File: src/rtl/PARAMS_BN254_d0.sv
// Shared types for the BN254 degree-0 datapath.
//   redundant_poly_L3 : NCOEF signed coefficients of COEF_W bits each, kept in
//                       redundant (unreduced) form; adds/subtracts simply wrap.
//   MODE_*            : operation selects used by preadder_mt (mode1/mode2).
// No ports (package).
package PARAMS_BN254_d0;

  localparam int COEF_W = 16;
  localparam int NCOEF  = 4;

  typedef logic signed [COEF_W-1:0] coef_t;
  typedef coef_t [NCOEF-1:0]        redundant_poly_L3;

  // mode1: PASS Z0=X, HADD Z0=X+HX, XY Z0=X+Y, HSUB Z0=X-HX
  // mode2: PASS Z1=Y, HADD Z1=X-Y,  XY Z1=Y+HY, HSUB Z1=Y-HY
  localparam logic [2:0] MODE_PASS = 3'b000;
  localparam logic [2:0] MODE_HADD = 3'b001;
  localparam logic [2:0] MODE_XY   = 3'b010;
  localparam logic [2:0] MODE_HSUB = 3'b011;

endpackage

File: src/rtl/poly_adder_L3_L3.sv
// Coefficient-wise add/subtract of two redundant_poly_L3 values, no modular
// reduction. LATENCY 0 is combinational, any other value gives one register.
// Ports:
//   clk  in  clock
//   a, b in  operands
//   sub  in  1: s = a - b, 0: s = a + b
//   s    out result
module poly_adder_L3_L3
  import PARAMS_BN254_d0::*;
#(
  parameter int LATENCY = 1
) (
  input  logic             clk,
  input  redundant_poly_L3 a,
  input  redundant_poly_L3 b,
  input  logic             sub,
  output redundant_poly_L3 s
);

  redundant_poly_L3 sum_c;

  always_comb begin
    sum_c = '0;
    for (int i = 0; i < NCOEF; i++) begin
      sum_c[i] = sub ? (a[i] - b[i]) : (a[i] + b[i]);
    end
  end

  if (LATENCY == 0) begin : g_comb
    assign s = sum_c;
  end else begin : g_reg
    always_ff @(posedge clk) begin
      s <= sum_c;
    end
  end

endmodule

File: src/rtl/preadder_mt.sv
// Multi-threaded pre-adder. Each of N_THREAD interleaved threads keeps a
// private copy of its previous X/Y operands (history) that modes may add to or
// subtract from the current operands. Fixed 2-cycle latency in every mode.
// Optional feature: define PREADDER_MT_HIST_SUB_EN to implement the history
// subtract modes (011); without it mode 011 is a plain pass-through.
// Ports:
//   clk         in  clock
//   rstn        in  synchronous active-low reset
//   valid_in    in  operands valid this cycle
//   X, Y        in  operand polynomials
//   mode1/mode2 in  operation selects for Z0/Z1
//   thread      in  thread index of the operands
//   clr_hist    in  (with valid_in) read the thread's history as zero
//   valid_out   out Z0/Z1 carry a result
//   thread_out  out thread index of the result
//   Z0, Z1      out results, held while valid_out=0
module preadder_mt
  import PARAMS_BN254_d0::*;
#(
  parameter int N_THREAD = 4,
  parameter int TW       = $clog2(N_THREAD)
) (
  input  logic             clk,
  input  logic             rstn,
  input  logic             valid_in,
  input  redundant_poly_L3 X,
  input  redundant_poly_L3 Y,
  input  logic [2:0]       mode1,
  input  logic [2:0]       mode2,
  input  logic [TW-1:0]    thread,
  input  logic             clr_hist,
  output logic             valid_out,
  output logic [TW-1:0]    thread_out,
  output redundant_poly_L3 Z0,
  output redundant_poly_L3 Z1
);

  redundant_poly_L3      hx [N_THREAD];
  redundant_poly_L3      hy [N_THREAD];
  logic [N_THREAD-1:0]   hv;

  logic             thr_ok_p0, hit_p0;
  redundant_poly_L3 hx_p0, hy_p0, b0_p0, a1_p0, b1_p0;
  logic             use0_p0, use1_p0, sub0_p0, sub1_p0;

  logic             vld_p1, use0_p1, use1_p1;
  logic [TW-1:0]    thread_p1;
  redundant_poly_L3 x_p1, y_p1, s0_p1, s1_p1;

  // ---- stage p0: history read and operand selection ----
  always_comb begin
    thr_ok_p0 = ({1'b0, thread} < (TW+1)'(N_THREAD));
    hit_p0    = thr_ok_p0 && hv[thread] && !clr_hist;
    hx_p0     = hit_p0 ? hx[thread] : '0;
    hy_p0     = hit_p0 ? hy[thread] : '0;

    use0_p0 = 1'b0;
    sub0_p0 = 1'b0;
    b0_p0   = '0;
    case (mode1)
      MODE_HADD: begin use0_p0 = 1'b1; b0_p0 = hx_p0; end
      MODE_XY:   begin use0_p0 = 1'b1; b0_p0 = Y;     end
`ifdef PREADDER_MT_HIST_SUB_EN
      MODE_HSUB: begin use0_p0 = 1'b1; sub0_p0 = 1'b1; b0_p0 = hx_p0; end
`endif
      default: ;
    endcase

    // Z1 adder: mode2=001 is X-Y, so its first operand is X rather than Y.
    use1_p0 = 1'b0;
    sub1_p0 = 1'b0;
    a1_p0   = Y;
    b1_p0   = '0;
    case (mode2)
      MODE_HADD: begin use1_p0 = 1'b1; sub1_p0 = 1'b1; a1_p0 = X; b1_p0 = Y; end
      MODE_XY:   begin use1_p0 = 1'b1; b1_p0 = hy_p0; end
`ifdef PREADDER_MT_HIST_SUB_EN
      MODE_HSUB: begin use1_p0 = 1'b1; sub1_p0 = 1'b1; b1_p0 = hy_p0; end
`endif
      default: ;
    endcase
  end

  // History write wins over clr_hist; a back-to-back op on the same thread
  // reads this value next cycle, so no bypass is needed.
  always_ff @(posedge clk) begin
    if (!rstn) begin
      hv <= '0;
    end else if (valid_in && thr_ok_p0) begin
      hv[thread] <= 1'b1;
    end
  end

  always_ff @(posedge clk) begin
    if (valid_in && thr_ok_p0) begin
      hx[thread] <= X;
      hy[thread] <= Y;
    end
  end

  // ---- stage p1: adders (registered inside) and matching pass-through delay ----
  poly_adder_L3_L3 #(.LATENCY(1)) u_add0 (
    .clk (clk),
    .a   (X),
    .b   (b0_p0),
    .sub (sub0_p0),
    .s   (s0_p1)
  );

  poly_adder_L3_L3 #(.LATENCY(1)) u_add1 (
    .clk (clk),
    .a   (a1_p0),
    .b   (b1_p0),
    .sub (sub1_p0),
    .s   (s1_p1)
  );

  always_ff @(posedge clk) begin
    if (!rstn) begin
      vld_p1 <= 1'b0;
    end else begin
      vld_p1 <= valid_in;
    end
  end

  always_ff @(posedge clk) begin
    thread_p1 <= thread;
    x_p1      <= X;
    y_p1      <= Y;
    use0_p1   <= use0_p0;
    use1_p1   <= use1_p0;
  end

  // ---- stage p2: output register ----
  always_ff @(posedge clk) begin
    if (!rstn) begin
      valid_out  <= 1'b0;
      thread_out <= '0;
      Z0         <= '0;
      Z1         <= '0;
    end else begin
      valid_out  <= vld_p1;
      thread_out <= thread_p1;
      if (vld_p1) begin
        Z0 <= use0_p1 ? s0_p1 : x_p1;
        Z1 <= use1_p1 ? s1_p1 : y_p1;
      end
    end
  end

endmodule

File: config.mk
export PLATFORM = ihp-sg13g2
export DESIGN_NAME = preadder_mt
export DESIGN_NICKNAME = d
export VERILOG_FILES = /design/src/rtl/PARAMS_BN254_d0.sv /design/src/rtl/poly_adder_L3_L3.sv /design/src/rtl/preadder_mt.sv
export SDC_FILE = /design/constraint.sdc
export NUM_CORES = 1
export LEC_CHECK = 0
export ABC_AREA = 1
export ABC_CLOCK_PERIOD_IN_PS = 4100
export BUFFER_PORTS_ARGS = -buffer_cell sg13g2_buf_4
export CORE_MARGIN = 20
export CORE_UTILIZATION = 35
export CTS_CLUSTER_DIAMETER = 40
export CTS_CLUSTER_SIZE = 5
export DETAILED_ROUTE_END_ITERATION = 8
export HOLD_SLACK_MARGIN = 0.08
export SYNTH_ARGS = -nofsm -noshare
export SYNTH_HDL_FRONTEND = slang
export SYNTH_SLANG_ARGS = --single-unit
export TNS_END_PERCENT = 5
File: constraint.sdc
create_clock -name clk -period 4.1 [get_ports clk]
set_input_delay 0.82 -clock clk [delete_from_list [all_inputs] [get_ports clk]]
set_output_delay 0.82 -clock clk [all_outputs]
set_load 0.05 [all_outputs]
# After elaboration in Yosys (flattened, before gate mapping)
# Memories as Yosys holds them, arrays and structs flattened.
# Index checks and enable logic that the tools add are counted.
# totals
out_inout_bits,131
inputBits,140
memories,2
reg_bits,396
mem_bits_rw,512
# classes
bitwise_logic,1
n_lt_le_gt_ge,2
eq_ne,4
add_sub_neg,12
reduce_logical,5
mux,20
# mem_list
memory,words,width,rd,rd_clocked_by_memory_dff,wr,line,source
hx,4,64,1,0,1,preadder_mt.sv:38,redundant_poly_L3 hx [N_THREAD];
hy,4,64,1,0,1,preadder_mt.sv:39,redundant_poly_L3 hy [N_THREAD];
# op_table
op,n
64-bit 2-to-1 mux,5
64-bit one-hot mux with 2 select lines,2
16-bit adder,8
16-bit 2-to-1 mux,4
16-bit subtractor,4
1-bit 2-to-1 mux,7
3-bit by 1-bit == test with 1-bit output (second input constant),2
3-bit by 2-bit == test with 1-bit output (second input constant),2
4-bit bitwise OR,1
2-bit OR reduction,2
2-bit by 3-bit less-than comparator with 1-bit output (second input constant),1
1-bit binary-select mux with 2-bit select,1
1-bit demux with 2-bit select,1
2-bit by 1-bit >= comparator with 1-bit output (second input constant),1
1-bit logical AND,2
1-bit zero test,1

# Depth between registers and ports, before layout
# Gate-level depths: netlist (run 1).
# depth
word_depth,7
ltp_mapped,36
ltp_nobuf,34

# Modules after synthesis
# A second synthesis (run 1) with hierarchy kept.
# unflattened
cells_unflattened,5445
area_unflattened_um2,84625.1
# modules_own_cells
module,cells_each,area_each_um2,seq_area_each_um2,n_inst
preadder_mt,4149,67145.5,38211.3,1
poly_adder_L3_L3,648,8739.8,3135.3,2

# Worst setup path after synthesis (run 1)
# No wires, ideal clock.
# synth_timing
path_type,input -> register
from,input port thread[1]
to,register u_add0.s[46] (netlist bit)
setup_slack_ns,0.748
cell_stages,26
setup_ns,0.123
arrival_time_ns,3.229
cell_sequence,buf_16 nor2_2 buf_4 buf_4 buf_4 buf_2 buf_4 buf_4 buf_4 buf_2 buf_4 buf_4 buf_4 buf_2 a22oi_1 nand2_1 nand3_1 o21ai_1 nand2b_1 nor2b_1 nand3_1 nand2_1 nand2_1 nand2_1 nand2_1 xor2_1
# synth_lines
element,line,source
"start, declared",preadder_mt.sv:30,"input logic [TW-1:0] thread,"
"end signal, assigned",poly_adder_L3_L3.sv:33,s <= sum_c;
"end, declared",poly_adder_L3_L3.sv:17,output redundant_poly_L3 s

==> results_dict.tcl, run 1 <==
set metrics [dict create \
    reg2reg_slack_ns 0.94 \
    skew_ns 0.01131 \
    cts_buffer_depth 4 \
    postCtsResizedCells 0 \
    max_freq_mhz 282.6 \
    grt_start_max_net_pins 17 \
    cts-root-buf "buf_16" \
    synth-simple-area-share_pct 17.08 \
    maxSlewHeadroom_pct 85.07 \
    cts.clk_slew.worst_paths_ns 0.02 \
    chipHeight_um 511.0 \
    synthMuxAreaShare_pct 0 \
    p_per_area_nw_per_um2 290.1 \
    cp_common_cell "nand2_1" \
    cap_violations 0 \
    synth_comb_area_leader "compound AO/OA/AOI/OAI gates" \
    critPathMaxStageDelay_ns 0.21 \
    regArea_sq_um 44480 \
    numCtsBuffers 257 \
    portBuffers 270 \
    vias 36300 \
    io_pins 271 \
    synth_compound_area_share_pct 17.37 \
    rsz0062_at_grt "false" \
    drc 0 \
    hold_buffers 0 \
    tritoncts "done" \
    syn_inst 4733 \
    routed_wl_um 180000 \
    yosys_warnings 1 \
    hold_class "register to register" \
    gp_congestion 0.4861 \
    rr_startpoint "hv[2]" \
    detail-route-antenna-nets 0 \
    drive_gt1_share_pct 10.79 \
    synth_area_leaders "dfrbpq_1 (57%), nand2_1 (11%), o21ai_1 (9.4%)" \
    antenna_found_initial 1 \
    cp.arrival_ns 3.84 \
    rows 123 \
    power_uw 29630 \
    critPathKind "input port to register" \
    syn_area_per_cell_sq_um 16.40 \
    drt_pass1_iterations 6 \
    synth.top_cell.area_share_pct 57.30 \
    start_util_pct 35.50 \
    drv_fanout 1 \
    cp_top_family "simple AND/OR/NAND/NOR gates" \
    drtIter0Drc 1983 \
    dp_slack_ns 0.2395 \
    fin_nets 6473 \
    startpoint_type "input port" \
    synth_area_leader_cell "dfrbpq_1" \
    htree_levels 5 \
    p_leak_uw 8.039 \
    finalSetupTns_ns 0 \
    hold_violations 0 \
    min_from "thread_p1[1]" \
    taps 0 \
    postPlaceCellArea_sq_um 88950 \
    viasPerCell 5.653 \
    worst_slack_ns 0.5611 \
    ys_seq_elements 908 \
    synth_xor_area_share_pct 2.842 \
    grtUsageTotal_pct 8.748 \
    cts_setup_buffers 0 \
    numClockSinks 908 \
    clkLatencyLatePin_ns 0.42 \
    status "finished with violations" \
    dpl.hpwl_um 144000 \
    overflow 0 \
    design_area_sq_um 102100 \
    cp-end-kind "register" \
    tightest_slew_ns 0.3744 \
    die_area_sq_um 261100 \
    die_x_um 511.0 \
    multi_input_area_sq_um 28960 \
    slowest_stage "buf_1" \
    setup_viol_count_final 0 \
    fin_crit_ns 3.539 \
    grt_pass1_vias 36030 \
    failed_checks "fanout limit" \
    nFillCells 12630 \
    fin_crit_sh_pct 86.31 \
    ys_types 32 \
    syn_area_sq_um 77630 \
    routedWlPerCell_um 28.03 \
    grt_pass1_wl_um 266700 \
    crit_buf_inv 5 \
    crit_start "thread[1]" \
    irDropWorstVdd_mv 25.03 \
    final_max_slew_viol_count 0 \
    syn_to_final_growth_pct 31.55 \
    finish.utilization_pct 46.70 \
    crit_required_ns 4.40 \
    core-area_sq_um 218700 \
    critPathMaxFanout 8 \
    ys_seq_area_share_pct 57.30 \
]
synthesized netlist by cell type, drive strengths merged:
cell type / count
nand2: 1207
dfrbpq: 908
o21ai: 803
a21oi: 328
buf: 314
a22oi: 253
inv: 236
nand3: 184
nor2: 127
xnor2: 87
nand2b: 70
xor2: 65
nor2b: 52
a21o: 37
and2: 35
nand3b: 10
nand4: 6
nor3: 5
or2: 4
and3: 1
tiehi: 1
routing by layer:
| layer | up-vias | wire, um | global-route usage (%) |
|---|---|---|---|
| Metal3 | 807 | 68040 | 12.12 |
| Metal2 | 16470 | 104700 | 23.67 |
| Metal1 | 19020 | - | - |
| Metal5 | - | 88 | 0 |
| Metal4 | 9 | 7187 | 0.3441 |
final cells by class:
cell class              count  share of cell area (%)
inverters                 236                   1.272
flip-flops and latches    908                   43.56
diodes                      1                0.005330
repair buffers            748                   7.467
clock inverters            55                  0.3287
tie cells                 908                   6.453
clock buffers             292                   12.56
multi-input cells        3274                   28.35
sequential cells by signal (all words and copies together), names as in the netlist, 64 cells and up:
signal,count
y_p1,64
u_add1.s,64
hx,256
u_add0.s,64
Z1,64
Z0,64
hy,256
x_p1,64
report_power, final:
group / total, uW / switching (uW) / internal, uW
Sequential: 13800 / 377 / 13400
Combinational: 2150 / 1370 / 777
Clock: 13700 / 3660 / 10000
Total: 29600 / 5410 / 24200
final timing paths:
check        depth (start not counted)             to
max                                 32   u_add1.s[63]
min                                  2  thread_out[1]
max reg2reg                         30   u_add1.s[63]
min reg2reg                          2  thread_out[1]
per-stage QoR:
step	instances	hold WS (ns)
2_1_floorplan	5640	0.2412
3_3_place_gp	6073	0.2484
3_5_place_dp	6074	0.2517
4_1_cts	6421	0.2503
5_1_grt	6421	0.2671
6_report	6422	0.2567
cells by family after synthesis:
group                  after synthesis
buffers and inverters              550
other                                1
AO/OA/AOI/OAI                     1421
XOR/XNOR                           152
flip-flops                         908
AND/OR/NAND/NOR                   1701
worst reg2reg max path, delay by kind of cell, from the launching register on:
| kind | cells | stage delay [ns] |
|---|---|---|
| and+or+nand+nor | 24 | 2.28 |
| xor gates and xnor gates | 1 | 0.14 |
| buffers and inverters | 4 | 0.38 |
| DFF | 1 | 0.18 |
| AOI/OAI and AO/OA | 1 | 0.09 |
placed cells by master (no fill, tap or decap):
| master | n |
|---|---|
| and3_1 | 1 |
| xnor2_1 | 87 |
| nand4_1 | 6 |
| nor2_1 | 105 |
| nor3_1 | 4 |
| buf_4 | 281 |
| nand2_1 | 1187 |
| nor3_2 | 1 |
| a21oi_2 | 2 |
| nand3_1 | 184 |
| nand3b_1 | 10 |
| o21ai_1 | 803 |
| inv_2 | 28 |
| nand2b_2 | 3 |
| a21o_1 | 37 |
| buf_8 | 25 |
| tiehi | 908 |
| buf_16 | 273 |
| a22oi_1 | 253 |
| or2_1 | 4 |
| nand2_2 | 20 |
| nor2b_2 | 5 |
| and2_1 | 35 |
| nor2_2 | 22 |
| antennanp | 1 |
| buf_2 | 33 |
| nor2b_1 | 47 |
| a21oi_1 | 326 |
| dfrbpq_1 | 908 |
| nand2b_1 | 67 |
| xor2_1 | 65 |
| inv_1 | 263 |
| buf_1 | 428 |
Power figures use the tool's default switching activity.
==> inputs of run 2 (changes only) <==
- CORE_UTILIZATION: 35 -> 47
- CTS_CLUSTER_SIZE: 5 -> 8
- PLACE_DENSITY: default -> 0.67
==> run 2 against run 1 <==
Compared with the run above:
- the flow still finishes with violations (fanout limit)
- power shrank 1.9%
- core utilization up 16 points
- non-clock buffer count is 23 lower
- wire length decreased by 2.1%
- hold slack worse by 0.0024 ns
- register-to-register slack gained 0.06 ns
- clock power down 4%
- setup slack worse by 0.0043 ns
- largest cell class unchanged
==> results_dict.tcl, run 2 (same netlist as run 1, synthesis figures left out) <==
set metrics [dict create \
    status "finished with violations" \
    failed_checks "fanout limit" \
    overflow 0 \
    fin_crit_ns 3.543 \
    tightest_slew_ns 0.4559 \
    chipHeight_um 446.4 \
    final_common_cell "nand2_1" \
    drv_fanout 1 \
    taps 0 \
    die_area_sq_um 199300 \
    numClockSinks 908 \
    core-area_sq_um 162700 \
    irDropWorstVdd_mv 9.173 \
    drtIter0Drc 2199 \
    critPathMaxStageDelay_ns 0.21 \
    routedWlPerCell_um 27.42 \
    cp_common_cell "nand2_1" \
    slowest_stage "nand3b_1" \
    cts-root-buf "buf_16" \
    rsz0062_at_grt "false" \
    crit_start "thread[1]" \
    hold_depth 2 \
    drive_gt1_share_pct 11.01 \
    largestRegisters "hx x256, hy x256" \
    crit_buf_inv 6 \
    cap_violations 0 \
    min_from "thread_p1[1]" \
    setup_viol_count_final 0 \
    rows 106 \
    rr_worst_depth 30 \
    critPathKind "input port to register" \
    syn_to_final_growth_pct 30.63 \
    critPathMaxFanout 8 \
    cts_buffer_depth 4 \
    postCtsResizedCells 0 \
    p_per_area_nw_per_um2 286.5 \
    nFillCells 8298 \
    maxSlewHeadroom_pct 81.82 \
    hold_violations 0 \
    drt_pass1_iterations 5 \
    start_util_pct 47.71 \
    clkLatencyLatePin_ns 0.41 \
    worst-path-stages 31 \
    max_freq_mhz 282.2 \
    dpl.hpwl_um 139100 \
    grtUsageTotal_pct 11.17 \
    antenna_found_initial 0 \
    grt_pass1_wl_um 262900 \
    drc 0 \
    grt_start_max_net_pins 17 \
    viasPerCell 5.743 \
    cp.arrival_ns 3.84 \
    skew_ns 0.01058 \
    finalSetupTns_ns 0 \
    detail-route-antenna-nets 0 \
    grt_pass1_vias 35750 \
    hold_class "register to register" \
    fin_nets 6420 \
    final_max_slew_viol_count 0 \
    crit_required_ns 4.39 \
    tritoncts "done" \
    startpoint_type "input port" \
    most-common-layout-cells "nand2_1 (1187), dfrbpq_1 (908), tiehi (908)" \
    htree_levels 5 \
    io_pins 271 \
    rr_startpoint "hv[2]" \
    cts_setup_buffers 0 \
    routed_wl_um 176200 \
    vias 36900 \
    portBuffers 270 \
    hold_buffers 0 \
    power_uw 29050 \
    numCtsBuffers 227 \
    cts.clk_slew.worst_paths_ns 0.02 \
    die_x_um 446.4 \
    p_leak_uw 4.564 \
    cp_top_family "simple AND/OR/NAND/NOR gates" \
    gp_congestion 0.5057 \
    cp-end-kind "register" \
    fin_crit_sh_pct 86.42 \
]
run 2: worst paths after layout:
path,to,slack (ns)
min reg2reg,thread_out[1],0.25
max reg2reg,u_add1.s[63],1.00
min,thread_out[1],0.25
max,u_add1.s[63],0.56
run 2: power by group:
part | internal (uW) | switching [uW]
sequential | 13400 | 375
combinational | 771 | 1380
clock | 9460 | 3660
total | 23600 | 5410
run 2: tightest hold or removal path, cell delays in order, from the launching register on:
cell and delay (ns):
dfrbpq_1 0.16, nand2_1 0.03, inv_1 0.02
run 2: metal layers:
metal / part of all wire (%) / GRT usage [%] / wire length (um) / up-vias
Metal1: - / - / - / 18940
Metal2: 58 / 30.74 / 101400 / 16860
Metal3: 37 / 14.79 / 64410 / 1085
Metal4: 5.9 / 0.8344 / 10350 / 9
Metal5: 0.027 / 0 / 48 / -
run 2: final cells by class:
class | instances | area [sq um] | area share [%]
Multi-Input combinational cell | 3274 | 28960 | 28.56
Antenna cell | 2 | 10.89 | 0.01074
Clock inverter | 93 | 711.2 | 0.7014
Inverter | 236 | 1299 | 1.281
Timing Repair Buffer | 725 | 7357 | 7.255
Tie cell | 908 | 6590 | 6.498
Clock buffer | 279 | 12000 | 11.84
Sequential cell | 908 | 44480 | 43.86
run 2: per-stage QoR:
stage	util, %	cell area, sq um	instances	setup WS [ns]	hold slack (ns)
6_report	62.33	101400	6425	0.5568	0.2543
5_1_grt	62.32	101400	6423	0.2337	0.2592
4_1_cts	62.32	101400	6423	0.6899	0.2535
3_5_place_dp	54.51	88690	6051	0.2090	0.2467
3_3_place_gp	54.51	88690	6051	0.2860	0.2444
2_1_floorplan	-	84220	5640	0.7479	0.2412
==> inputs of run 3 (changes only) <==
--- a/config.mk
+++ b/config.mk
@@ -17,2 +17,3 @@
 export PLACE_DENSITY = 0.67
+export SETUP_SLACK_MARGIN = 0.1
 export SYNTH_ARGS = -nofsm -noshare
==> constraint.sdc (replaced) <==
create_clock -name clk -period 4.1 [get_ports clk]
set_input_delay 0.41 -clock clk [delete_from_list [all_inputs] [get_ports clk]]
set_output_delay 0.41 -clock clk [all_outputs]
set_load 0.05 [all_outputs]
==> run 3 against run 2 <==
Compared with the run above:
- the flow still finishes with violations (fanout limit)
- register-to-register slack lost 0.08 ns
- core utilization grew 1.2 points
- setup slack lost 0.082 ns
- clock power is essentially flat
- first-iteration DRC count shrank 4.7%
- flip-flop and latch count is the same
- clock skew grew 0.0046 ns
==> results_dict.tcl, run 3 (same netlist as run 1, synthesis figures left out) <==
set metrics [dict create \
    antenna_found_initial 0 \
    clkLatencyLatePin_ns 0.42 \
    overflow 0 \
    rr_worst_depth 29 \
    grt_pass1_wl_um 261200 \
    grt_start_max_net_pins 17 \
    cts_buffer_depth 4 \
    p_int_uw 23780 \
    tightest_slew_ns 0.4809 \
    portBuffers 270 \
    cts_setup_buffers 0 \
    drtIter0Drc 2096 \
    io_pins 271 \
    most-common-layout-cells "nand2_1 (1187), dfrbpq_1 (908), tiehi (908)" \
    rows 106 \
    cp_common_cell "nor2_2" \
    antenna_cells 0 \
    fin_crit_ns 3.625 \
    hold_violations 0 \
    startpoint_type "input port" \
    final_common_cell "nand2_1" \
    syn_to_final_growth_pct 33.13 \
    fin_nets 6535 \
    switching_share_pct 18.42 \
    cts-root-buf "buf_16" \
    vias 37060 \
    grtUsageTotal_pct 11.06 \
    hold_path_end "thread_out[1]" \
    tritoncts "done" \
    critPathMaxFanout 8 \
    finish.utilization_pct 63.52 \
    hold_depth 2 \
    detail-route-antenna-nets 0 \
    taps 0 \
    p_per_area_nw_per_um2 282.1 \
    failed_checks "fanout limit" \
    chipHeight_um 446.4 \
    slowest_stage "dlygate4sd3_1" \
    r2r_end "u_add1.s[14]" \
    rr_startpoint "hv[2]" \
    crit_start "thread[1]" \
    cp.arrival_ns 3.91 \
    gp_congestion 0.5057 \
    maxSlewHeadroom_pct 80.82 \
    rsz0062_at_grt "false" \
    drc 0 \
    core-area_sq_um 162700 \
    crit_required_ns 4.39 \
    finalSetupTns_ns 0 \
    htree_levels 5 \
    postCtsResizedCells 0 \
    setup_viol_count_final 0 \
    p_sw_uw 5370 \
    critPathKind "input port to register" \
    cap_violations 0 \
    drt_pass1_iterations 5 \
    routed_wl_um 174200 \
    drive_gt1_share_pct 10.35 \
    viasPerCell 5.675 \
    critPathMaxStageDelay_ns 0.35 \
    postPlaceCellArea_sq_um 88500 \
    die_x_um 446.4 \
    routedWlPerCell_um 26.69 \
    status "finished with violations" \
    skew_ns 0.01522 \
    place_inst 6038 \
    numCtsBuffers 224 \
    reg2reg_slack_ns 0.92 \
    die_area_sq_um 199300 \
    p_leak_uw 4.500 \
    cp-end-kind "register" \
    max_freq_mhz 275.9 \
    largestRegisters "hx x256, hy x256" \
    final-instance-count-excl-fill 6529 \
    numClockSinks 908 \
    design_area_sq_um 103400 \
    power.share.sequential_pct 47.2 \
    grt_pass1_vias 35930 \
    combPwrFrac_pct 7.6 \
    start_util_pct 47.71 \
    irDropWorstVdd_mv 11.77 \
    dpl.hpwl_um 136800 \
    final_max_slew_viol_count 0 \
    cts.clk_slew.worst_paths_ns 0.02 \
    min_from "thread_p1[1]" \
    whs_ns 0.2533 \
    fin_crit_sh_pct 88.41 \
    hold_class "register to register" \
    clkPwrFrac_pct 45.2 \
    drv_fanout 1 \
]
## run 3: cell count changes in the layout (fill, tap and decap cells not counted), moves of 2 or more
cell and delta:
inv_1 -5, buf_2 -16, buf_1 +11, inv_2 -4
buf_4 -7, inv_4 -7, buf_16 +2, dlygate4sd3_1 +131
antennanp -2
## run 3: cell type report
cell class	count	area [sq um]
clock buffers	283	12140
clock inverters	77	578.8
fillers	8068	59350
inverters	236	1299
multi-input cells	3274	28960
flip-flops and latches	908	44480
tie cells	908	6590
repair buffers	843	9306
## run 3: through the flow
step	setup slack, ns	total power [uW]
after floorplan	1.158	15190
after global placement	0.5934	15880
after detailed placement	0.5220	15950
after CTS	0.6008	29190
after global routing	0.2413	29920
final	0.4751	29150
## run 3: worst max-delay path by stage
stage,endpoint,slack (ns),cells after the start
2_1_floorplan,u_add0.s[46],1.16,26
3_3_place_gp,u_add1.s[15],0.59,30
3_5_place_dp,u_add1.s[14],0.52,30
4_1_cts,u_add1.s[15],0.60,31
5_1_grt,u_add1.s[14],0.24,31
6_report,u_add1.s[14],0.48,31
## run 3: routing by layer
metal	track usage [%]	routed length (um)	vias up
Metal1	-	-	19170
Metal2	30.85	102500	16940
Metal3	14.52	62870	944
Metal4	0.5853	8821	0
Metal5	0	0	-
## run 3: what timing repair did
action	CTS	global route
endpoints found under the setup margin	0	0
hold endpoints to repair	130	1
hold buffers	130	1
## run 3: power by group through the flow
| stage | clock network, uW | registers, uW | logic (uW) |
|---|---|---|---|
| global route | 13600 | 13800 | 2480 |
| global placement | 0 | 13800 | 2060 |
| detailed placement | 0 | 13800 | 2100 |
| floorplan | 0 | 13900 | 1340 |
| finish | 13200 | 13800 | 2210 |
| CTS | 13200 | 13800 | 2200 |
## run 3: worst max-delay path: cells and delay by family
family / cells / cell delay (ns)
buffers and inverters: 6 / 0.94
AO/OA/AOI/OAI: 4 / 0.38
AND/OR/NAND/NOR: 21 / 2.20
